This run uses the IHP SG13G2 PDK with a modified .lib file. The gates' delay, capacitance and power values were changed, so the results differ from those of the original IHP SG13G2. The other PDK files (.lef, .gds, wire RC) are unchanged.

[config.mk]
export PLATFORM = ihp-sg13g2
export DESIGN_NAME = alu_seq
export DESIGN_NICKNAME = d
export VERILOG_FILES = /design/src/rtl/alu_seq.sv
export SDC_FILE = /design/constraint.sdc
export NUM_CORES = 1
export LEC_CHECK = 0
export BUFFER_PORTS_ARGS = -buffer_cell sg13g2_buf_2
export CAP_MARGIN = 20
export CORE_ASPECT_RATIO = 1.2
export CORE_UTILIZATION = 40
export DETAILED_ROUTE_END_ITERATION = 8
export LIB_FILES = /design/modified/sg13g2_stdcell_typ_1p20V_25C.lib
export SLEW_MARGIN = 40
export SYNTH_ARGS = -nofsm -noshare
export SYNTH_HDL_FRONTEND = slang
export SYNTH_SLANG_ARGS = --single-unit
[constraint.sdc]
create_clock -name clk -period 3.2 [get_ports clk]
set_input_delay 0.48 -clock clk [delete_from_list [all_inputs] [get_ports clk]]
set_output_delay 0.48 -clock clk [all_outputs]
set_load 0.01 [all_outputs]
[src/rtl/alu_seq.sv]
// ============================================================================
// alu_seq : handshaked ALU with logic/arith/shift ops and iterative multiply
// Revision: 1.0
// ============================================================================
`default_nettype none

module alu_seq #(
   parameter int WIDTH = 32,
   parameter int SHW   = $clog2(WIDTH)
) (
   input  logic             clk,
   input  logic             rst_n,
   input  logic [WIDTH-1:0] A,
   input  logic [WIDTH-1:0] B,
   input  logic [3:0]       sel,
   input  logic             Cin,
   input  logic             in_valid,
   output logic             in_ready,
   output logic [WIDTH-1:0] Y,
   output logic             Cout,
   output logic             Negative,
   output logic             Zero,
   output logic             Overflow,
   output logic             out_valid,
   input  logic             out_ready
);

   typedef enum logic [1:0] {
      S_IDLE = 2'd0,
      S_BUSY = 2'd1,
      S_DONE = 2'd2
   } state_t;

   localparam logic [3:0] OP_AND  = 4'b0000;
   localparam logic [3:0] OP_OR   = 4'b0001;
   localparam logic [3:0] OP_NOTA = 4'b0010;
   localparam logic [3:0] OP_NOR  = 4'b0011;
   localparam logic [3:0] OP_XOR  = 4'b0100;
   localparam logic [3:0] OP_NAND = 4'b0101;
   localparam logic [3:0] OP_ADD  = 4'b0110;
   localparam logic [3:0] OP_SUB  = 4'b0111;
   localparam logic [3:0] OP_SHL  = 4'b1000;
   localparam logic [3:0] OP_SHR  = 4'b1001;
   localparam logic [3:0] OP_SRA  = 4'b1010;
   localparam logic [3:0] OP_MUL  = 4'b1011;

   state_t             state_q, state_d;
   logic [2*WIDTH-1:0] mcand_q, mcand_d;
   logic [WIDTH-1:0]   mplier_q, mplier_d;
   logic [2*WIDTH-1:0] acc_q, acc_d;
   logic [SHW-1:0]     cnt_q, cnt_d;
   logic [WIDTH-1:0]   y_q, y_d;
   logic               cout_q, cout_d;
   logic               neg_q, neg_d;
   logic               zero_q, zero_d;
   logic               ovf_q, ovf_d;

   logic [WIDTH-1:0]   alu_y;
   logic               alu_c;
   logic               alu_v;
   logic [WIDTH:0]     sum;
   logic [WIDTH:0]     shl_ext;
   logic [WIDTH:0]     shr_ext;
   logic [SHW-1:0]     sh;
   logic [2*WIDTH-1:0] acc_step;

   assign sh = B[SHW-1:0];

   // Single-cycle ops are evaluated straight off the inputs and captured at accept.
   always_comb begin
      alu_y   = '0;
      alu_c   = 1'b0;
      alu_v   = 1'b0;
      sum     = '0;
      shl_ext = '0;
      shr_ext = '0;
      case (sel)
         OP_AND:  alu_y = A & B;
         OP_OR:   alu_y = A | B;
         OP_NOTA: alu_y = ~A;
         OP_NOR:  alu_y = ~(A | B);
         OP_XOR:  alu_y = A ^ B;
         OP_NAND: alu_y = ~(A & B);
         OP_ADD: begin
            sum   = {1'b0, A} + {1'b0, B} + {{WIDTH{1'b0}}, Cin};
            alu_y = sum[WIDTH-1:0];
            alu_c = sum[WIDTH];
            alu_v = A[WIDTH-1] ^ B[WIDTH-1] ^ sum[WIDTH-1] ^ sum[WIDTH];
         end
         OP_SUB: begin
            sum   = {1'b0, A} + {1'b0, ~B} + (WIDTH+1)'(1);
            alu_y = sum[WIDTH-1:0];
            alu_c = sum[WIDTH];
            alu_v = A[WIDTH-1] ^ ~B[WIDTH-1] ^ sum[WIDTH-1] ^ sum[WIDTH];
         end
         // The extra guard bit catches the last bit shifted out (0 when sh=0).
         OP_SHL: begin
            shl_ext = {1'b0, A} << sh;
            alu_y   = shl_ext[WIDTH-1:0];
            alu_c   = shl_ext[WIDTH];
         end
         OP_SHR: begin
            shr_ext = {A, 1'b0} >> sh;
            alu_y   = shr_ext[WIDTH:1];
            alu_c   = shr_ext[0];
         end
         OP_SRA: begin
            shr_ext = $unsigned($signed({A, 1'b0}) >>> sh);
            alu_y   = shr_ext[WIDTH:1];
            alu_c   = shr_ext[0];
         end
         default: ;
      endcase
   end

   assign acc_step = acc_q + (mplier_q[0] ? mcand_q : '0);

   always_comb begin
      state_d  = state_q;
      mcand_d  = mcand_q;
      mplier_d = mplier_q;
      acc_d    = acc_q;
      cnt_d    = cnt_q;
      y_d      = y_q;
      cout_d   = cout_q;
      neg_d    = neg_q;
      zero_d   = zero_q;
      ovf_d    = ovf_q;
      case (state_q)
         S_IDLE: begin
            if (in_valid) begin
               if (sel == OP_MUL) begin
                  mcand_d  = {{WIDTH{1'b0}}, A};
                  mplier_d = B;
                  acc_d    = '0;
                  cnt_d    = '0;
                  state_d  = S_BUSY;
               end else begin
                  y_d     = alu_y;
                  cout_d  = alu_c;
                  ovf_d   = alu_v;
                  neg_d   = alu_y[WIDTH-1];
                  zero_d  = (alu_y == '0);
                  state_d = S_DONE;
               end
            end
         end
         S_BUSY: begin
            acc_d    = acc_step;
            mcand_d  = mcand_q << 1;
            mplier_d = mplier_q >> 1;
            cnt_d    = cnt_q + SHW'(1);
            if (cnt_q == SHW'(WIDTH-1)) begin
               y_d     = acc_step[WIDTH-1:0];
               cout_d  = 1'b0;
               ovf_d   = |acc_step[2*WIDTH-1:WIDTH];
               neg_d   = acc_step[WIDTH-1];
               zero_d  = (acc_step[WIDTH-1:0] == '0);
               state_d = S_DONE;
            end
         end
         S_DONE: begin
            if (out_ready) state_d = S_IDLE;
         end
         default: state_d = S_IDLE;
      endcase
   end

   always_ff @(posedge clk or negedge rst_n) begin
      if (!rst_n) begin
         state_q  <= S_IDLE;
         mcand_q  <= '0;
         mplier_q <= '0;
         acc_q    <= '0;
         cnt_q    <= '0;
         y_q      <= '0;
         cout_q   <= 1'b0;
         neg_q    <= 1'b0;
         zero_q   <= 1'b0;
         ovf_q    <= 1'b0;
      end else begin
         state_q  <= state_d;
         mcand_q  <= mcand_d;
         mplier_q <= mplier_d;
         acc_q    <= acc_d;
         cnt_q    <= cnt_d;
         y_q      <= y_d;
         cout_q   <= cout_d;
         neg_q    <= neg_d;
         zero_q   <= zero_d;
         ovf_q    <= ovf_d;
      end
   end

   assign in_ready  = (state_q == S_IDLE);
   assign out_valid = (state_q == S_DONE);
   assign Y         = y_q;
   assign Cout      = cout_q;
   assign Negative  = neg_q;
   assign Zero      = zero_q;
   assign Overflow  = ovf_q;

endmodule

`default_nettype wire
[ihp-sg13g2_excerpts/config.mk]
# Excerpt of ihp-sg13g2/config.mk
# A value set with ?= is a default, which the design's own settings replace.
export DONT_USE_CELLS += \
sg13g2_lgcp_1 \
sg13g2_sighold \
sg13g2_slgcp_1 \
sg13g2_dfrbp_2
export IO_PLACER_V ?= Metal2
export IO_PLACER_H ?= Metal3
export MIN_ROUTING_LAYER    ?= Metal2
export MAX_ROUTING_LAYER    ?= Metal5
[ihp-sg13g2_excerpts/tech.lef]
# Excerpt of ihp-sg13g2/lef/sg13g2_tech.lef
LAYER Metal2
  TYPE ROUTING ;
  DIRECTION VERTICAL ;
  PITCH 0.48 ;
  WIDTH 0.20 ;
END Metal2
LAYER Metal3
  TYPE ROUTING ;
  DIRECTION HORIZONTAL ;
  PITCH 0.42 ;
  WIDTH 0.20 ;
END Metal3
LAYER Metal4
  TYPE ROUTING ;
  DIRECTION VERTICAL ;
  PITCH 0.48 ;
  WIDTH 0.20 ;
END Metal4
LAYER Metal5
  TYPE ROUTING ;
  DIRECTION HORIZONTAL ;
  PITCH 0.42 ;
  WIDTH 0.20 ;
END Metal5
# Excerpt of ihp-sg13g2/lef/sg13g2_stdcell.lef
SITE CoreSite
  CLASS CORE ;
  SIZE 0.48 BY 3.78 ;
END CoreSite
[ihp-sg13g2_excerpts/setRC.tcl]
# Excerpt of ihp-sg13g2/setRC.tcl
# kohm/um and pF/um, for estimates until the routed wires are extracted.
set_layer_rc -layer Metal2 -resistance 2.53519E-03 -capacitance 1.69121E-04
set_layer_rc -layer Metal3 -resistance 1.54329E-03 -capacitance 1.82832E-04
set_layer_rc -layer Metal4 -resistance 6.31424E-04 -capacitance 1.66454E-04
set_layer_rc -layer Metal5 -resistance 6.84051E-04 -capacitance 8.57431E-05
set_wire_rc -signal -resistance 2.07259E-03 -capacitance 1.73072E-04
set_wire_rc -clock -resistance 2.48603E-03 -capacitance 1.44812E-04
[ihp-sg13g2_excerpts/modified/cells.lib]
/* modified .lib (not the original values) */
/* An excerpt, not the whole library; the values are the modified ones that the flow read. It holds,
   for a selection of cell families, the type with the most instances after synthesis (run 1). Some
   cells of the worst setup path after layout (run 1) are included. Some of that path's arcs have
   their delay table, with only the index points near the path's slews and loads. Of an arc's
   conditions, only those that set its delay on the path are kept. Further tables are examples, with
   their first few index points only. Everything else is left out. */
/* /design/modified/sg13g2_stdcell_typ_1p20V_25C.lib (modified) */
library (sg13g2_stdcell_typ_1p20V_25C) {
  delay_model : table_lookup;
  capacitive_load_unit (1,pf);
  leakage_power_unit : "1pW";
  time_unit : "1ns";
  voltage_unit : "1V";
  input_threshold_pct_fall : 50;
  input_threshold_pct_rise : 50;
  nom_voltage : 1.2;
  output_threshold_pct_fall : 50;
  output_threshold_pct_rise : 50;
  slew_lower_threshold_pct_fall : 20;
  slew_lower_threshold_pct_rise : 20;
  slew_upper_threshold_pct_fall : 80;
  slew_upper_threshold_pct_rise : 80;
  power_lut_template (POWER_7x7ds1) {
    variable_1 : input_transition_time;
    variable_2 : total_output_net_capacitance;
  }
  lu_table_template (TIMING_DELAY_7x7ds1) {
    variable_1 : input_net_transition;
    variable_2 : total_output_net_capacitance;
  }
  power_lut_template (passive_POWER_7x1ds1) {
    variable_1 : input_transition_time;
  }
  cell (sg13g2_a21oi_1) {
    area : 9.072;
    cell_leakage_power : 46.9356;
    pin (Y) {
      direction : "output";
      function : "!((A1*A2)+B1)";
    }
    pin (A1) {
      direction : "input";
      capacitance : 0.00406879;
    }
    pin (A2) {
      direction : "input";
      capacitance : 0.00411681;
    }
    pin (B1) {
      direction : "input";
      capacitance : 0.00388569;
    }
  }
  cell (sg13g2_a22oi_1) {
    area : 10.8486;
    pin (Y) {
      direction : "output";
      function : "!((A1*A2)+(B1*B2))";
      timing () {
        related_pin : "A2";
        timing_sense : negative_unate;
        timing_type : combinational;
        when : "(A1 * B1)";
        cell_rise (TIMING_DELAY_7x7ds1) {
          index_1 ("0.0186, 0.0966");
          index_2 ("0.001, 0.0234, 0.039");
          values ( \
            "0.0595497, 0.186405, 0.273193", \
            "0.0886941, 0.219172, 0.306497" \
          );
        }
      }
    }
    pin (A1) {
      direction : "input";
      capacitance : 0.00418987;
    }
    pin (A2) {
      direction : "input";
      capacitance : 0.00417918;
    }
    pin (B1) {
      direction : "input";
      capacitance : 0.00410112;
    }
    pin (B2) {
      direction : "input";
      capacitance : 0.00407078;
    }
  }
  cell (sg13g2_and2_1) {
    area : 9.072;
    cell_leakage_power : 92.1987;
    pin (X) {
      direction : "output";
      function : "(A*B)";
      timing () {
        related_pin : "A";
        timing_sense : positive_unate;
        timing_type : combinational;
        cell_rise (TIMING_DELAY_7x7ds1) {
          index_1 ("0.0186, 0.0966");
          index_2 ("0.001, 0.0234");
          values ( \
            "0.0855238, 0.174256", \
            "0.127048, 0.217036" \
          );
        }
      }
    }
    pin (A) {
      direction : "input";
      capacitance : 0.00254256;
    }
    pin (B) {
      direction : "input";
      capacitance : 0.00253612;
    }
  }
  cell (sg13g2_buf_1) {
    area : 7.2576;
    cell_leakage_power : 36.4046;
    pin (X) {
      direction : "output";
      function : "A";
      timing () {
        related_pin : "A";
        timing_sense : positive_unate;
        timing_type : combinational;
        cell_rise (TIMING_DELAY_7x7ds1) {
          index_1 ("0.0186, 0.0966");
          index_2 ("0.039, 0.0648");
          values ( \
            "0.135057, 0.196196", \
            "0.163944, 0.224986" \
          );
        }
      }
      internal_power () {
        related_pin : "A";
        rise_power (POWER_7x7ds1) {
          index_1 ("0.0186, 0.0966");
          index_2 ("0.001, 0.0234");
          values ( \
            "0.00514298, 0.00551198", \
            "0.00489874, 0.0052012" \
          );
        }
      }
    }
    pin (A) {
      direction : "input";
      capacitance : 0.00224076;
    }
  }
  cell (sg13g2_dfrbpq_1) {
    area : 48.9888;
    cell_leakage_power : 239.943;
    pin (Q) {
      direction : "output";
      function : "IQ";
      timing () {
        related_pin : "CLK";
        timing_sense : non_unate;
        timing_type : rising_edge;
        cell_rise (TIMING_DELAY_7x7ds1) {
          index_1 ("0.0186, 0.0966, 0.174");
          index_2 ("0.001, 0.0234");
          values ( \
            "0.162564, 0.230418", \
            "0.201638, 0.27009", \
            "0.228334, 0.29666" \
          );
        }
      }
    }
    pin (CLK) {
      direction : "input";
      capacitance : 0.0026312;
      internal_power () {
        rise_power (passive_POWER_7x1ds1) {
          index_1 ("0.0186, 0.0966");
          values ( \
            "0.0106049, 0.0102341" \
          );
        }
      }
    }
    pin (D) {
      direction : "input";
      capacitance : 0.00134864;
    }
    pin (RESET_B) {
      direction : "input";
      capacitance : 0.00483233;
    }
    ff (IQ,IQN) {
      clear : "RESET_B'";
      clocked_on : "CLK";
      next_state : "D";
    }
  }
  cell (sg13g2_inv_1) {
    area : 5.4432;
    cell_leakage_power : 37.8019;
    pin (Y) {
      direction : "output";
      function : "!(A)";
      timing () {
        related_pin : "A";
        timing_sense : negative_unate;
        timing_type : combinational;
        cell_rise (TIMING_DELAY_7x7ds1) {
          index_1 ("0.0186, 0.0966");
          index_2 ("0.001, 0.0234");
          values ( \
            "0.0162461, 0.0670686", \
            "0.0314684, 0.100629" \
          );
        }
      }
    }
    pin (A) {
      direction : "input";
      capacitance : 0.0030395;
    }
  }
  cell (sg13g2_mux2_1) {
    area : 18.144;
    cell_leakage_power : 172.437;
    pin (X) {
      direction : "output";
      function : "(!S*A0)+(S*A1)";
    }
    pin (A0) {
      direction : "input";
      capacitance : 0.00314202;
    }
    pin (A1) {
      direction : "input";
      capacitance : 0.00325961;
    }
    pin (S) {
      direction : "input";
      capacitance : 0.00570685;
    }
  }
  cell (sg13g2_mux4_1) {
    area : 38.1024;
    pin (X) {
      direction : "output";
      function : "(A0*(!S0*!S1))+(A1*(S0*!S1))+(A2*(!S0*S1))+(A3*(S0*S1))";
      timing () {
        related_pin : "S0";
        timing_sense : negative_unate;
        timing_type : combinational;
        when : "(A2 * !A3 * S1)";
        cell_fall (TIMING_DELAY_7x7ds1) {
          index_1 ("0.0186, 0.0966, 0.174");
          index_2 ("0.001, 0.0234, 0.039");
          values ( \
            "0.202628, 0.28681, 0.328645", \
            "0.243805, 0.32784, 0.369788", \
            "0.270072, 0.354016, 0.395508" \
          );
        }
      }
    }
    pin (A0) {
      direction : "input";
      capacitance : 0.00314411;
    }
    pin (A1) {
      direction : "input";
      capacitance : 0.00311851;
    }
    pin (A2) {
      direction : "input";
      capacitance : 0.00314259;
    }
    pin (A3) {
      direction : "input";
      capacitance : 0.00321238;
    }
    pin (S0) {
      direction : "input";
      capacitance : 0.00932112;
    }
    pin (S1) {
      direction : "input";
      capacitance : 0.0056704;
    }
  }
  cell (sg13g2_nand2_1) {
    area : 7.2576;
    cell_leakage_power : 46.31;
    pin (Y) {
      direction : "output";
      function : "!(A*B)";
    }
    pin (A) {
      direction : "input";
      capacitance : 0.00334768;
    }
    pin (B) {
      direction : "input";
      capacitance : 0.00345462;
    }
  }
  cell (sg13g2_nand4_1) {
    area : 10.8864;
    pin (Y) {
      direction : "output";
      function : "!(A*B*C*D)";
      timing () {
        related_pin : "D";
        timing_sense : negative_unate;
        timing_type : combinational;
        cell_fall (TIMING_DELAY_7x7ds1) {
          index_1 ("0.0186, 0.0966");
          index_2 ("0.001, 0.0234");
          values ( \
            "0.0580694, 0.182623", \
            "0.0761558, 0.202989" \
          );
        }
      }
    }
    pin (A) {
      direction : "input";
      capacitance : 0.00333039;
    }
    pin (B) {
      direction : "input";
      capacitance : 0.00349199;
    }
    pin (C) {
      direction : "input";
      capacitance : 0.00351372;
    }
    pin (D) {
      direction : "input";
      capacitance : 0.00347923;
    }
  }
  cell (sg13g2_nor2_1) {
    area : 7.2576;
    cell_leakage_power : 45.6079;
    pin (Y) {
      direction : "output";
      function : "!(A+B)";
    }
    pin (A) {
      direction : "input";
      capacitance : 0.00279743;
    }
    pin (B) {
      direction : "input";
      capacitance : 0.00268554;
    }
  }
  cell (sg13g2_nor3_1) {
    area : 9.072;
    pin (Y) {
      direction : "output";
      function : "!(A+B+C)";
      timing () {
        related_pin : "B";
        timing_sense : negative_unate;
        timing_type : combinational;
        cell_rise (TIMING_DELAY_7x7ds1) {
          index_1 ("0.0966, 0.174");
          index_2 ("0.001, 0.0234, 0.039");
          values ( \
            "0.073327, 0.227159, 0.33138", \
            "0.0854415, 0.247101, 0.351383" \
          );
        }
      }
    }
    pin (A) {
      direction : "input";
      capacitance : 0.0027701;
    }
    pin (B) {
      direction : "input";
      capacitance : 0.00278048;
    }
    pin (C) {
      direction : "input";
      capacitance : 0.00266686;
    }
  }
  cell (sg13g2_o21ai_1) {
    area : 9.072;
    cell_leakage_power : 64.5864;
    pin (Y) {
      direction : "output";
      function : "!((A1+A2)*B1)";
      timing () {
        related_pin : "B1";
        timing_sense : negative_unate;
        timing_type : combinational;
        when : "(!A1 * A2)";
        cell_fall (TIMING_DELAY_7x7ds1) {
          index_1 ("0.0186, 0.0966");
          index_2 ("0.001, 0.0234, 0.039");
          values ( \
            "0.0317538, 0.130438, 0.197272", \
            "0.0533714, 0.171501, 0.239341" \
          );
        }
      }
      internal_power () {
        related_pin : "B1";
        rise_power (POWER_7x7ds1) {
          index_1 ("0.0186, 0.0966");
          index_2 ("0.001, 0.0234, 0.039");
          values ( \
            "0.00148448, 0.00193465, 0.00192797", \
            "0.00135005, 0.00172776, 0.00176192" \
          );
        }
      }
    }
    pin (A1) {
      direction : "input";
      capacitance : 0.00313554;
    }
    pin (A2) {
      direction : "input";
      capacitance : 0.00310676;
    }
    pin (B1) {
      direction : "input";
      capacitance : 0.00298496;
    }
  }
  cell (sg13g2_or2_1) {
    area : 9.072;
    cell_leakage_power : 57.4475;
    pin (X) {
      direction : "output";
      function : "(A+B)";
      timing () {
        related_pin : "A";
        timing_sense : positive_unate;
        timing_type : combinational;
        cell_fall (TIMING_DELAY_7x7ds1) {
          index_1 ("0.0186, 0.0966, 0.174");
          index_2 ("0.001, 0.0234");
          values ( \
            "0.0769645, 0.130622", \
            "0.101333, 0.155673", \
            "0.118354, 0.174091" \
          );
        }
      }
    }
    pin (A) {
      direction : "input";
      capacitance : 0.00274031;
    }
    pin (B) {
      direction : "input";
      capacitance : 0.0025498;
    }
  }
  cell (sg13g2_xnor2_1) {
    area : 14.5152;
    cell_leakage_power : 81.8021;
    pin (Y) {
      direction : "output";
      function : "!(A^B)";
      timing () {
        related_pin : "A";
        timing_sense : non_unate;
        timing_type : combinational;
        cell_rise (TIMING_DELAY_7x7ds1) {
          index_1 ("0.0186, 0.0966");
          index_2 ("0.001, 0.0234, 0.039");
          values ( \
            "0.0446048, 0.15286, 0.226605", \
            "0.067189, 0.179238, 0.253281" \
          );
        }
      }
    }
    pin (A) {
      direction : "input";
      capacitance : 0.00539692;
    }
    pin (B) {
      direction : "input";
      capacitance : 0.00488478;
    }
  }
}
The following results are with the modified .lib, not the original.
# Use of the excerpt's cells after synthesis (run 1)
# synth_cells_by_type
cell	n	total_area_um2
o21ai_1	585	5307.1
buf_1	468	3396.6
nand2_1	441	3200.6
nor2_1	340	2467.6
a21oi_1	315	2857.7
dfrbpq_1	202	9895.7
inv_1	166	903.6
xnor2_1	126	1828.9
a22oi_1	118	1280.1
mux2_1	103	1868.8
and2_1	102	925.3
nor3_1	86	780.2
mux4_1	55	2095.6
or2_1	44	399.2
nand4_1	43	468.1
types not in the excerpt (28)	816	9815.9
all cells	4010	47491.1

# Slew, load and delay along the final worst setup path (run 1)
# Loads are pin plus wire capacitance. Wire resistance can move a delay away from a plain table lookup.
# layout_launch
kind	input -> register
port_arrival_ns	0.4800
# layout_arcs
cell	pins	edge_in_out	wire_delay_in_ns	input_slew_ns	load_pF	arc_delay_ns
buf_2	A->X	rise->rise	0.0000	0.0001	0.0163	0.0598
buf_2	A->X	rise->rise	0.0002	0.0363	0.0325	0.0959
buf_8	A->X	rise->rise	0.0003	0.0642	0.0571	0.0843
buf_1	A->X	rise->rise	0.0018	0.0357	0.0454	0.1563
buf_2	A->X	rise->rise	0.0006	0.1614	0.0879	0.2061
mux4_1	S0->X	rise->fall	0.0012	0.1574	0.0126	0.3078
nand3_1	C->Y	fall->rise	0.0002	0.0710	0.0044	0.0441
o21ai_1	B1->Y	rise->fall	0.0000	0.0494	0.0102	0.0838
a22oi_1	A2->Y	fall->rise	0.0001	0.0950	0.0197	0.1969
nand2b_1	A_N->Y	rise->rise	0.0003	0.1983	0.0094	0.0953
nand4_1	D->Y	rise->fall	0.0002	0.0517	0.0122	0.1282
or2_1	A->X	fall->fall	0.0002	0.1144	0.0038	0.1122
nor4_1	D->Y	fall->rise	0.0000	0.0257	0.0102	0.1402
nand4_1	B->Y	rise->fall	0.0002	0.1746	0.0188	0.1898
nor4_1	D->Y	fall->rise	0.0005	0.1774	0.0114	0.1857
nand4_1	B->Y	rise->fall	0.0003	0.1915	0.0134	0.1602
nor3_1	B->Y	fall->rise	0.0004	0.1408	0.0050	0.1086
nand3_1	C->Y	rise->fall	0.0000	0.0839	0.0043	0.0696
nor4_1	C->Y	fall->rise	0.0000	0.0637	0.0054	0.1247
nand4_1	C->Y	rise->fall	0.0000	0.1142	0.0038	0.0924
nand2_1	A->Y	fall->rise	0.0000	0.0593	0.0018	0.0253
# layout_path_end
arrival_time_ns	3.1540
t_required_ns	3.2962
path_slack_ns	0.1423

The following results are with the modified .lib, not the original.
==> results of run 1 <==
==> how the worst min path moves through the flow <==
stage,startpoint,end,slack [ns],depth (start not counted)
4_1_cts,Y[7]$_DFFE_PN0P_,Y[7]$_DFFE_PN0P_,0.28,2
2_1_floorplan,mplier_q[31]$_DFFE_PN0P_,mplier_q[30]$_DFFE_PN0P_,0.26,2
6_report,Y[7]$_DFFE_PN0P_,Y[7]$_DFFE_PN0P_,0.27,2
5_1_grt,acc_q[56]$_DFFE_PN0P_,acc_q[56]$_DFFE_PN0P_,0.29,2
3_5_place_dp,mplier_q[4]$_DFFE_PN0P_,mplier_q[3]$_DFFE_PN0P_,0.27,2
3_3_place_gp,mplier_q[15]$_DFFE_PN0P_,mplier_q[14]$_DFFE_PN0P_,0.27,2
==> power groups by stage <==
stage	registers, mW	logic (mW)	clock network, mW
after floorplan	5.02	5.83	0
after global placement	5.65	6.63	0
after detailed placement	5.66	6.68	0
after CTS	5.64	6.72	2.22
after global routing	5.78	7.49	2.32
final	5.64	6.83	2.20
==> cell type report <==
class | count | area (sq um) | share of cell area [%]
Multi-Input combinational cell | 3089 | 31800 | 64.0
Sequential cell | 202 | 9900 | 19.9
Timing Repair Buffer | 724 | 5580 | 11.2
Clock buffer | 33 | 1500 | 3.01
Inverter | 167 | 911 | 1.83
Clock inverter | 2 | 18.1 | 0.0365
==> worst register-to-register path: cells and delay by family, from the launching register on <==
family	cells	stage delay, ns
compound gates	12	1.93
simple gates	4	0.48
flops	1	0.24
xor+xnor	1	0.16
buf+inv	1	0.10
==> cells by family after synthesis <==
kind of cell	count (synthesis)
AND/OR/NAND/NOR	1530
AO/OA/AOI/OAI	1198
buffers and inverters	719
XOR/XNOR	203
flip-flops	202
multiplexers	158
==> cell usage after synthesis (3+ instances only) <==
library cell,count,area [sq um]
sg13g2_buf_1,468,3400
sg13g2_nor3_1,86,780
sg13g2_xnor2_1,126,1830
sg13g2_or3_1,12,152
sg13g2_inv_1,166,904
sg13g2_mux4_1,55,2100
sg13g2_nor2b_1,79,717
sg13g2_nand3_1,189,1710
sg13g2_nand4_1,43,468
sg13g2_nor2_1,340,2470
sg13g2_nand2b_1,72,653
sg13g2_dfrbpq_1,202,9900
sg13g2_nand2_1,441,3200
sg13g2_buf_16,13,590
sg13g2_a21oi_2,3,43.5
sg13g2_buf_2,45,408
sg13g2_mux2_1,103,1870
sg13g2_a22oi_1,118,1280
sg13g2_nand3b_1,15,191
sg13g2_and2_1,102,925
sg13g2_nor4_1,49,533
sg13g2_nor3_2,3,49.0
sg13g2_nor4_2,3,65.3
sg13g2_and3_1,20,254
sg13g2_or2_1,44,399
sg13g2_or4_1,9,131
sg13g2_xor2_1,77,1120
sg13g2_buf_4,17,247
sg13g2_and4_1,12,174
sg13g2_a21o_1,81,1030
sg13g2_a21oi_1,315,2860
sg13g2_buf_8,8,189
sg13g2_o21ai_1,585,5310
sg13g2_a221oi_1,96,1390
==> routing by layer <==
layer	track usage, %	up-vias	share of wire, %
Metal1	-	14400	-
Metal3	17.9	1890	41
Metal4	2.03	57	12
Metal5	0.0309	-	0.46
Metal2	30.3	14200	46
==> through the flow <==
| step | setup TNS (ns) | hold WS (ns) | power (mW) | std cells |
|---|---|---|---|---|
| 3_3_place_gp | 0 | 0.268 | 12.3 | 4169 |
| 3_5_place_dp | 0 | 0.272 | 12.3 | 4169 |
| 5_1_grt | -0.0395 | 0.294 | 15.6 | 4217 |
| 4_1_cts | 0 | 0.280 | 14.6 | 4204 |
| 2_1_floorplan | 0 | 0.262 | 10.9 | 4010 |
| 6_report | 0 | 0.274 | 14.7 | 4217 |
==> flip-flops by register name (all words and copies together), names as in the netlist <==
name	count
acc_q	64
mcand_q	64
Y	32
mplier_q	32
cnt_q	5
state_q	2
Cout	1
Overflow	1
Zero	1
==> what timing repair did <==
action / 4_1_cts / 5_1_grt
setup endpoints to repair: 0 / 5
setup buffers: 0 / 13
gates resized for setup: 0 / 7
hold buffers: 0 / 0
==> impl_summary.txt, run 1 <==
----------------------------------------------------
[STA]
  Worst Max-Slew Pin Slew ... 0.492 ns
  Layout Skew ... roughly 0.013 ns
  Worst max-slew margin expressed relative to the limit ... 80.4%
  Max Fclk ... approximately 330 MHz
  Hold violation total from the final report ... 0
  Min setup slack post-route ... approximately 0.14 ns
  Pins over their slew limit ... 0
  Final Setup Violations ... 0
  Pins over their fanout limit ... 0
  Post-layout min period ... roughly 3.1 ns
  Post-route fraction of the period consumed by the critical path ... around 96%

[Clocking]
  Cts bufs inserted ... 31
  Clock tree sinks ... around 200
  Clk slew on worst S/H paths ... 0.02 ns
  Number of levels the H-tree was split into ... 2
  Maximum root-to-sink buffer count ... 3
  Clock tree from TritonCTS ... done
  CTS Root Buffer Type ... sg13g2_buf_16
  Clock Latency Late Sink ... 0.22 ns

[Floorplan]
  # IOs ... 111
  Total core area ... about 120,000 sq um
  Tap cell count ... 0
  Die height ... between 400 and 500 microns
  Number of core rows ... 99
  Starting Density ... between 40 and 50%
  Die Outline Area ... around 140,000 sq um
  Overall die width ... approximately 350 microns

[Critical path]
  Instance count on the critical path ... 21
  Peak fanout along the critical path ... 8
  Worst Setup Path Type ... in -> reg
  Endpoint of the most critical setup path ... Zero$_DFFE_PN0P_
  Startpoint of the most critical register-to-register path ... acc_q[0]$_DFFE_PN0P_
  Endpoint required time on the critical path ... about 3.3 ns
  Cell type of the slowest stage on the worst timing path ... sg13g2_mux4_1
  Startpoint type of the worst setup path ... primary input
  Launch point of the worst path ... B[0]
  Data arrival at the endpoint of the critical path ... 3.15 ns
  Crit-path cells ... buf_2 -> buf_2 -> buf_8 -> buf_1 -> buf_2 -> mux4_1 -> nand3_1 -> o21ai_1 -> a22oi_1 -> nand2b_1 -> nand4_1 -> or2_1 -> nor4_1 -> nand4_1 -> nor4_1 -> nand4_1 -> nor3_1 -> nand3_1 -> nor4_1 -> nand4_1 -> nand2_1
  Combined buffer and inverter count along the critical path ... 5
  Reg2Reg Setup Slack ... between 0.15 and 0.2 ns
  Most repeated library cell on the critical path ... sg13g2_nand4_1
  End of the worst register-to-register path ... Overflow$_DFFE_PN0P_
  Max incr delay on CP ... approximately 0.31 ns
  FF-to-FF path depth ... 18
  Endpoint type of the worst setup path ... flip-flop
  Gate family responsible for the most delay along the worst path ... simple AND/OR/NAND/NOR gates

[Detailed routing]
  Vias per Instance ... slightly above 7
  Number of detailed-route iterations in the first pass ... 5
  Total number of vias ... slightly above 30,000
  Post-detailed-routing wire length ... about 140 mm
  DR WL Metal4 ... 17.5 mm
  Detailed Route Iter0 Violations ... slightly above 3,000
  DR WL/cell ... roughly 33 microns
  Routed Metal2 length ... 64.7 mm
  Detailed-route DRC error count ... 0
  Length of routed Metal3 wiring ... ~57 mm
  Remaining antenna violation count ... 0

[Power and ir drop]
  Combinational cell fraction of total power ... ~47%
  Part of the power in the clock network ... between 10% and 20%
  Net Switching ... a little under 6 mW
  Maximum resistive drop on vdd ... 8.38 mV
  Internal power ... around 8.7 mW
  Areal power density over the cells ... between 200 and 300 nW/um^2
  Reg power frac ... between 30 and 40%
  Static Leak ... about 2800 nW
  Switching power as a share of total power ... just over 40%

[Layout]
  Fraction of final layout cells with drive strength greater than 1 ... approximately 5%
  Most common cell after layout, fill and taps aside ... sg13g2_o21ai_1
  ANT cells ... 0
  Final core area utilization ... 42.3%
  Area overhead of the layout relative to synthesis ... 4.74%
  Commonest cells after routing, fill and taps aside ... sg13g2_o21ai_1, sg13g2_buf_1, sg13g2_nand2_1
  Fill cells ... 7,685
  Count of nets after finishing ... between 4,000 and 5,000
  Area of all placed cells without fillers ... between 40,000 and 50,000 sq um

[Global routing]
  Global-route usage over all layers ... between 10 and 15%
  Wire length of the first global-routing pass ... just over 200 mm
  Largest net degree at the start of global routing ... 9
  Initial antenna violation count ... 0
  Aggregate global routing overflow ... 0
  Number of global-route vias before repair ... between 20,000 and 30,000

[Place]
  Hpwl dp ... approximately 120 mm
  Count of input and output buffers ... 110
  Dpl ws ... between 0.015 and 0.02 ns
  Gp weighted congestion ... roughly 0.67
  Cell area after placement ... around 48,000 sq um

[Synth]
  Share of the yosys chip area belonging to registers ... between 20% and 30%
  Complex-gate fraction of the synthesized area ... 25.1%
  Count of unique library cells instantiated by Yosys ... between 40 and 50
  Register bit total from synthesis ... a little over 200
  Post-Synthesis Cell Area ... between 40,000 and 50,000 sq um
  Parity-gate share of the synthesized area counting xor and xnor cells ... a little over 6%
  Dominant combinational cell family by area after synthesis ... simple AND/OR/NAND/NOR gates
  Nets in the synthesized netlist ... 4,083
  Simple-gate area share of the yosys netlist ... a little over a quarter
  Primary flip-flop cell chosen by synthesis mapping ... sg13g2_dfrbpq_1
  Synth warn ... 1
  Synthesized area per cell ... approximately 12 sq um
  Synthesized netlist cell count ... 4,010
  Multiplexer area fraction after synthesis ... 8.35%

[Hold path]
  Hold Crit Class ... reg -> reg

[Flow run]
  Number of max-cap violations ... 0

[Run status]
  Outcome ... completed

----------------------------------------------------
Power figures use the tool's default switching activity.
==> inputs of run 2 (changes only) <==
ABC_AREA = 1   (was not set)
CORE_MARGIN = 20   (was not set)
The following results are with the modified .lib, not the original.
==> run 2 against run 1 <==
Global-route usage decreased by 2.0 points. Critical path depth increased by 7. Final area is 18% lower. First-iteration DRC count fell by 47%. Sequential share of layout area rose by 4.3 points. Register-to-register slack improved by 0.32 ns. Count of clock-buffer cells in the layout rose by 1. Synthesized area decreased by 18%. Critical endpoint unchanged. Largest power group is now sequential cells.
==> impl_summary.txt, run 2 <==
----------------------------------------------------
[Power and ir drop]
  Part of the power in the clock network ... 17.4% (+2.4 points)
  Reg power frac ... 42.3% (+3.8 points)
  Areal power density over the cells ... 303 nW/um^2 (+2.6%)
  Switching power as a share of total power ... 35.2% (-5.3 points)
  Internal power ... 8.00 mW (-8.3%)
  Net Switching ... 4.35 mW (-27%)
  Power Total ... 12.4 mW (-16%)
  Combinational cell fraction of total power ... 40.2% (-6.3 points)
  Maximum resistive drop on vdd ... 15.4 mV (+83%)
  Static Leak ... 2250 nW (-19%)

[Floorplan]
  Die height ... 383 microns (-7.2%)
  Starting Density ... 40.8% (+0.38 points)
  Total core area ... 95,900 sq um (-18%)
  Overall die width ... 326 microns (-6.9%)
  # IOs ... 111 (unchanged)
  Die Outline Area ... 125,000 sq um (-14%)
  Number of core rows ... 89 (-10%)
  Tap cell count ... 0 (unchanged)

[Synth]
  Synthesized netlist cell count ... 3,580 (-11%)
  Synth warn ... 1 (unchanged)
  Most used standard cell by instance count after synthesis ... sg13g2_nand2_1
  Share of the synthesized area in the top cell type ... 25.3% (+4.4 points)
  Complex-gate fraction of the synthesized area ... 19.1% (-5.9 points)
  Synthesized area per cell ... 10.9 sq um (-7.7%)
  Biggest area contributors in the synthesized netlist ... sg13g2_dfrbpq_1, sg13g2_nand2_1, sg13g2_o21ai_1
  Share of the yosys chip area belonging to registers ... 25.3% (+4.4 points)
  Primary flip-flop cell chosen by synthesis mapping ... sg13g2_dfrbpq_1
  Multiplexer area fraction after synthesis ... 1.82% (-6.5 points)
  Count of unique library cells instantiated by Yosys ... 37 (-14%)
  Nets in the synthesized netlist ... 3,653 (-11%)
  Post-Synthesis Cell Area ... 39,100 sq um (-18%)
  Largest area contributor in the netlist ... sg13g2_dfrbpq_1
  Synth cell count leaders ... sg13g2_nand2_1, sg13g2_inv_1, sg13g2_nor2_1
  Dominant combinational cell family by area after synthesis ... simple AND/OR/NAND/NOR gates
  Register bit total from synthesis ... 202 (unchanged)
  Parity-gate share of the synthesized area counting xor and xnor cells ... 2.00% (-4.2 points)
  Simple-gate area share of the yosys netlist ... 35.7% (+8.3 points)

[Global routing]
  Global-route usage over all layers ... 10.3% (-2.0 points)
  Initial antenna violation count ... 0 (unchanged)
  Number of global-route vias before repair ... 22,400 (-20%)
  Largest net degree at the start of global routing ... 9 (unchanged)
  Wire length of the first global-routing pass ... 152 mm (-26%)
  Aggregate global routing overflow ... 0 (unchanged)

[Flow run]
  Number of max-cap violations ... 0 (unchanged)

[Layout]
  Regs by FF count ... acc_q: 64 flops, mcand_q: 64 flops
  Area overhead of the layout relative to synthesis ... 4.31%
  Fraction of final layout cells with drive strength greater than 1 ... 10.0% (+4.9 points)
  Final core area utilization ... 42.6% (+0.23 points)
  Commonest cells after routing, fill and taps aside ... sg13g2_nand2_1, sg13g2_inv_1, sg13g2_nor2_1
  Most common cell after layout, fill and taps aside ... sg13g2_nand2_1
  Fill cells ... 6,451 (-16%)
  ANT cells ... 0 (unchanged)
  Count of nets after finishing ... 3,859 (-10%)

[Critical path]
  Peak fanout along the critical path ... 8 (unchanged)
  Data arrival at the endpoint of the critical path ... 2.90 ns (-0.25 ns)
  Endpoint required time on the critical path ... 3.29 ns (about the same)
  Endpoint type of the worst setup path ... flip-flop
  Worst Setup Path Type ... in -> reg
  Startpoint type of the worst setup path ... primary input

[Place]
  Count of input and output buffers ... 110 (unchanged)
  Hpwl dp ... 86.0 mm (-26%)
  Gp weighted congestion ... 0.579 (-13%)

[STA]
  Pins over their fanout limit ... 0 (unchanged)
  Final-layout setup total negative slack ... 0 ns (unchanged)
  Post-layout min period ... 2.81 ns (-0.251 ns)
  Post-route fraction of the period consumed by the critical path ... 87.7% (-7.8 points)
  Layout Skew ... 0.00563 ns (-0.00704 ns)
  Hold violation total from the final report ... 0 (unchanged)
  RSZ-0062 raised after global routing ... false
  Worst max-slew margin expressed relative to the limit ... 82.9% (+2.6 points)
  Worst Max-Slew Pin Slew ... 0.428 ns (-0.0644 ns)
  Pins over their slew limit ... 0 (unchanged)
  Max Fclk ... 356 MHz (+8.9%)
  Final Setup Violations ... 0 (unchanged)

[Clocking]
  Clock Latency Late Sink ... 0.21 ns (about the same)
  Clock tree sinks ... 202 (unchanged)
  Cts bufs inserted ... 31 (unchanged)
  Post-CTS Hold Buffers ... 0 (unchanged)
  Maximum root-to-sink buffer count ... 3 (unchanged)
  CTS Root Buffer Type ... sg13g2_buf_16
  Number of levels the H-tree was split into ... 2 (unchanged)
  Clk slew on worst S/H paths ... 0.02 ns (about the same)
  Setup repair bufs after CTS ... 0 (unchanged)
  Post-CTS resize count ... 0 (unchanged)
  Clock tree from TritonCTS ... done

[Detailed routing]
  Total number of vias ... 23,300 (-24%)
  Remaining antenna violation count ... 0 (unchanged)
  Length of routed Metal3 wiring ... 44.5 mm (-23%)
  Detailed Route Iter0 Violations ... 1,613 (-47%)
  DR WL Metal4 ... 8.10 mm (-54%)
  Detailed-route DRC error count ... 0 (unchanged)
  Routed Metal2 length ... 47.8 mm (-26%)
  Post-detailed-routing wire length ... 101 mm (-28%)
  Highest metal layer with signal wires ... Metal5
  Vias per Instance ... 6.15 (-15%)
  Number of detailed-route iterations in the first pass ... 5 (unchanged)
  DR WL/cell ... 26.6 microns (-20%)

[Run status]
  Outcome ... completed

[Hold path]
  Hold Crit Class ... reg -> reg

----------------------------------------------------
run 2: cell types whose count changed after synthesis, moves of 67 or more:
cell / change
sg13g2_o21ai_1: -184
sg13g2_a22oi_1: -68
sg13g2_a221oi_1: -67
sg13g2_xor2_1: -71
sg13g2_nand2_1: +205
sg13g2_inv_1: +402
sg13g2_buf_1: -322
sg13g2_nand2_2: +131
sg13g2_xnor2_1: -78
sg13g2_and2_1: -91
run 2: cells by family after synthesis:
kind of cell    Yosys count
compound gates          780
xor+xnor                 54
buf+inv                 813
flops                   202
mux                      39
simple gates           1692
run 2: layer usage:
layer / up-vias / global-route usage (%)
Metal5: - / 0
Metal3: 922 / 16.3
Metal1: 12000 / -
Metal2: 10400 / 24.7
Metal4: 26 / 0.940
run 2: area by class of cell:
cell class	instances	area, sq um	share of cell area (%)
clock buffers	34	1540	3.78
inverters	594	3330	8.14
multi-input cells	2565	23000	56.3
flip-flops and latches	202	9900	24.2
repair buffers	392	3100	7.60
run 2: power groups by stage:
stage	Sequential [mW]	Clock, mW	Combinational, mW
after floorplan	5.16	0	3.88
after global placement	5.25	0	4.91
after detailed placement	5.26	0	4.96
after CTS	5.25	2.17	4.98
after global routing	5.33	2.26	5.62
final	5.23	2.15	4.97
run 2: final timing paths:
path,from,end,slack (ns),cells past startpoint
worst max-delay path,B[0],Zero$_DFFE_PN0P_,0.39,28
worst min-delay path,Cout$_DFFE_PN0P_,Cout$_DFFE_PN0P_,0.28,2
worst max register to register,mplier_q[0]$_DFFE_PN0P_,Overflow$_DFFE_PN0P_,0.49,34
worst min register to register,Cout$_DFFE_PN0P_,Cout$_DFFE_PN0P_,0.28,2
max in group asynchronous,rst_n,mplier_q[8]$_DFFE_PN0P_,1.87,5
min in group asynchronous,rst_n,acc_q[42]$_DFFE_PN0P_,0.67,2
run 2: per-stage QoR:
| stage | worst slack [ns] | instances | hold WS (ns) | instance area, sq um |
|---|---|---|---|---|
| after floorplan | 0.858 | 3580 | 0.264 | 39100 |
| final | 0.393 | 3787 | 0.277 | 40800 |
| after global placement | 0.233 | 3753 | 0.270 | 39300 |
| after CTS | 0.437 | 3787 | 0.277 | 40800 |
| after detailed placement | 0.193 | 3753 | 0.270 | 39300 |
| after global routing | 0.138 | 3787 | 0.292 | 40800 |
run 2: critical path, stage by stage:
cell and delay (ns):
sg13g2_buf_2 0.13, sg13g2_buf_8 0.10, sg13g2_buf_1 0.12, sg13g2_buf_1 0.09, sg13g2_nand2_1 0.03, sg13g2_inv_1 0.04, sg13g2_a21oi_1 0.09, sg13g2_nor2_1 0.04
sg13g2_a21oi_1 0.11, sg13g2_o21ai_1 0.11, sg13g2_nand2_1 0.04, sg13g2_o21ai_1 0.11, sg13g2_a22oi_1 0.15, sg13g2_nand4_1 0.12, sg13g2_nor3_1 0.09, sg13g2_nand4_1 0.10
sg13g2_nor2_1 0.07, sg13g2_nand4_1 0.07, sg13g2_nor3_1 0.10, sg13g2_nand3_1 0.07, sg13g2_nor4_1 0.16, sg13g2_nand4_1 0.11, sg13g2_nor3_1 0.12, sg13g2_nand2_1 0.07
sg13g2_nand2b_1 0.07, sg13g2_nor2_2 0.05, sg13g2_nor2b_2 0.02, sg13g2_nor2_2 0.03
==> inputs of run 3 (changes only) <==
CELL_PAD_IN_SITES_DETAIL_PLACEMENT = 1   (was not set)
CELL_PAD_IN_SITES_GLOBAL_PLACEMENT = 2   (was not set)
CORE_UTILIZATION = 38   (was 40)
GPL_TIMING_DRIVEN = 0   (was not set)
PLACE_DENSITY_LB_ADDON = 0.1   (was not set)
The following results are with the modified .lib, not the original.
==> run 3 against run 2 <==
Largest cell class unchanged. Clock skew rose by 0.0048 ns. Largest power group is now combinational logic. Highest routed layer unchanged. Routed wire length rose by 42%. Register-to-register slack worse by 0.30 ns. Via count up 10%. Non-clock buffer count grew 93. Die area grew 4.7%. The flow now finishes with violations (max-fanout violations). Final area up 5.6%. Clock power increased by 3%. Worst hold slack improved by 0.0061 ns. Core utilization is 0.24 points lower.
==> impl_summary.txt, run 3 (synthesis results as in run 2) <==
----------------------------------------------------
[Run status]
  Outcome ... finished with violations
  Violated checks ... max-fanout violations

[Detailed routing]
  Detailed-route DRC error count ... 0 (unchanged)
  Post-detailed-routing wire length ... 143 mm (+42%)
  Detailed Route Iter0 Violations ... 1,917 (+19%)
  DR WL/cell ... 36.8 microns (+38%)
  Length of routed Metal3 wiring ... 51.5 mm (+16%)
  Vias per Instance ... 6.62 (+7.5%)
  Remaining antenna violation count ... 0 (unchanged)
  Number of detailed-route iterations in the first pass ... 5 (unchanged)
  Total number of vias ... 25,700 (+10%)
  DR WL Metal4 ... 15.3 mm (+89%)
  Routed Metal2 length ... 75.8 mm (+58%)

[Critical path]
  Cell type of the slowest stage on the worst timing path ... sg13g2_a221oi_1
  Worst Setup Path Type ... in -> reg
  Startpoint of the most critical register-to-register path ... mplier_q[0]$_DFFE_PN0P_
  End of the worst register-to-register path ... Overflow$_DFFE_PN0P_
  Endpoint required time on the critical path ... 3.30 ns (about the same)
  Max incr delay on CP ... 0.28 ns (+0.12 ns)
  Endpoint type of the worst setup path ... flip-flop
  FF-to-FF path depth ... 37 (+8.8%)
  Most repeated library cell on the critical path ... sg13g2_buf_2
  Data arrival at the endpoint of the critical path ... 3.23 ns (+0.33 ns)
  Startpoint type of the worst setup path ... primary input
  Reg2Reg Setup Slack ... 0.19 ns (-0.30 ns)
  Peak fanout along the critical path ... 8 (unchanged)

[Power and ir drop]
  Static Leak ... 2180 nW (-3.1%)
  Maximum resistive drop on vdd ... 7.71 mV (-50%)
  Areal power density over the cells ... 307 nW/um^2 (+1.3%)

[Clocking]
  Clock tree sinks ... 202 (unchanged)
  Clock tree from TritonCTS ... done
  Clk slew on worst S/H paths ... 0.02 ns (about the same)
  CTS Root Buffer Type ... sg13g2_buf_16
  Clock Latency Late Sink ... 0.22 ns (about the same)
  Number of levels the H-tree was split into ... 2 (unchanged)
  Cts bufs inserted ... 31 (unchanged)
  Maximum root-to-sink buffer count ... 3 (unchanged)

[Layout]
  Fraction of final layout cells with drive strength greater than 1 ... 11.6% (+1.6 points)
  Area overhead of the layout relative to synthesis ... 10.1%
  Count of placed standard cells in the final layout, fillers left out ... 3,881 (+2.5%)
  Most common cell after layout, fill and taps aside ... sg13g2_nand2_1
  Commonest cells after routing, fill and taps aside ... sg13g2_nand2_1, sg13g2_inv_1, sg13g2_o21ai_1
  Count of nets after finishing ... 3,952 (+2.4%)
  Fill cells ... 8,014 (+24%)
  Regs by FF count ... acc_q: 64 flops, mcand_q: 64 flops

[STA]
  Pins over their slew limit ... 0 (unchanged)
  Post-layout min period ... 3.14 ns (+0.329 ns)
  Pins over their fanout limit ... 1 (+1)
  Final Setup Violations ... 0 (unchanged)
  Hold violation total from the final report ... 0 (unchanged)
  Worst max-slew margin expressed relative to the limit ... 79.1% (-3.9 points)
  Min setup slack post-route ... 0.0645 ns (-0.329 ns)
  RSZ-0062 raised after global routing ... true
  Layout Skew ... 0.0104 ns (+0.00475 ns)
  Max Fclk ... 319 MHz (-10%)
  Worst Max-Slew Pin Slew ... 0.525 ns (+0.0970 ns)
  Post-route fraction of the period consumed by the critical path ... 98.0% (+10 points)

[Global routing]
  Number of global-route vias before repair ... 25,300 (+13%)
  Global-route usage over all layers ... 13.9% (+3.7 points)
  Largest net degree at the start of global routing ... 9 (unchanged)
  Aggregate global routing overflow ... 0 (unchanged)
  Wire length of the first global-routing pass ... 203 mm (+34%)
  Initial antenna violation count ... 1 (+1)

[Place]
  Hpwl dp ... 124 mm (+44%)
  Instance count after placement with tap cells included ... 3,827 (+2.0%)
  Gp weighted congestion ... 0.559 (-3.5%)
  Dpl ws ... -1.07 ns (-1.27 ns)
  Count of input and output buffers ... 55 (-50%)

[Floorplan]
  Overall die width ... 333 microns (+2.3%)
  Die height ... 392 microns (+2.3%)
  # IOs ... 111 (unchanged)
  Total core area ... 102,000 sq um (+6.2%)
  Starting Density ... 38.4% (-2.4 points)
  Number of core rows ... 92 (+3.4%)
  Die Outline Area ... 130,000 sq um (+4.7%)
  Tap cell count ... 0 (unchanged)

[Hold path]
  Startpoint of the most critical hold path ... acc_q[59]$_DFFE_PN0P_
  Cells on Worst Hold Path ... 2 (unchanged)
  Hold EP ... acc_q[59]$_DFFE_PN0P_
  Hold Crit Class ... reg -> reg

[Flow run]
  Number of max-cap violations ... 0 (unchanged)

----------------------------------------------------
[run 3: what timing repair did]
item                                    in CTS  in global routing
pin swaps                                    8                 14
endpoints found under the setup margin      36                  7
setup buffers                                7                 12
gates resized for setup                     45                 44
hold buffers                                 0                  0
[run 3: worst max path at each step]
stage | endpoint | startpoint | depth (start not counted) | slack (ns)
after floorplan | Zero$_DFFE_PN0P_ | B[0] | 44 | 0.86
after global placement | Zero$_DFFE_PN0P_ | B[1] | 24 | -0.16
after detailed placement | Overflow$_DFFE_PN0P_ | mplier_q[0]$_DFFE_PN0P_ | 39 | -1.07
after CTS | Overflow$_DFFE_PN0P_ | mplier_q[0]$_DFFE_PN0P_ | 39 | -0.04
after global routing | Overflow$_DFFE_PN0P_ | mplier_q[0]$_DFFE_PN0P_ | 36 | -0.02
final | Zero$_DFFE_PN0P_ | B[1] | 30 | 0.06
[run 3: critical path: cells and delay by family]
kind	cells	cell delay (ns)
AO/OA/AOI/OAI	3	0.45
AND/OR/NAND/NOR	16	1.23
buffers and inverters	11	1.06
[run 3: stage by stage]
step | cell area, sq um | TNS (ns) | hold slack, ns | total power, mW | util (%)
after floorplan | 39100 | 0 | 0.264 | 9.05 | -
after global placement | 39600 | -0.164 | 0.271 | 10.5 | 38.9
after detailed placement | 41000 | -17.58 | 0.278 | 10.9 | 40.3
after CTS | 42800 | -0.0440 | 0.282 | 13.1 | 42.0
after global routing | 43100 | -0.0175 | 0.285 | 14.0 | 42.3
final | 43100 | 0 | 0.283 | 13.2 | 42.3
[run 3: where the power goes]
| part | switching (mW) | internal (mW) |
|---|---|---|
| combinational | 3.69 | 2.08 |
| clock | 0.815 | 1.39 |
| sequential | 0.417 | 4.83 |
[run 3: metal layers]
layer | part of all wire [%] | vias to the layer above | global-route usage [%]
Metal5 | 0.055 | - | 0
Metal4 | 11 | 29 | 3.15
Metal3 | 36 | 1128 | 17.7
Metal2 | 53 | 12300 | 37.3
Metal1 | - | 12200 | -
[run 3: area by class of cell]
type	instances	area (sq um)	share of cell area, %
Inverter	594	3330	7.72
Buffer	219	2960	6.87
Sequential cell	202	9900	23.0
Timing Repair Buffer	266	2260	5.24
Antenna cell	1	5.44	0.0126
Clock buffer	34	1540	3.58
Multi-Input combinational cell	2565	23100	53.6
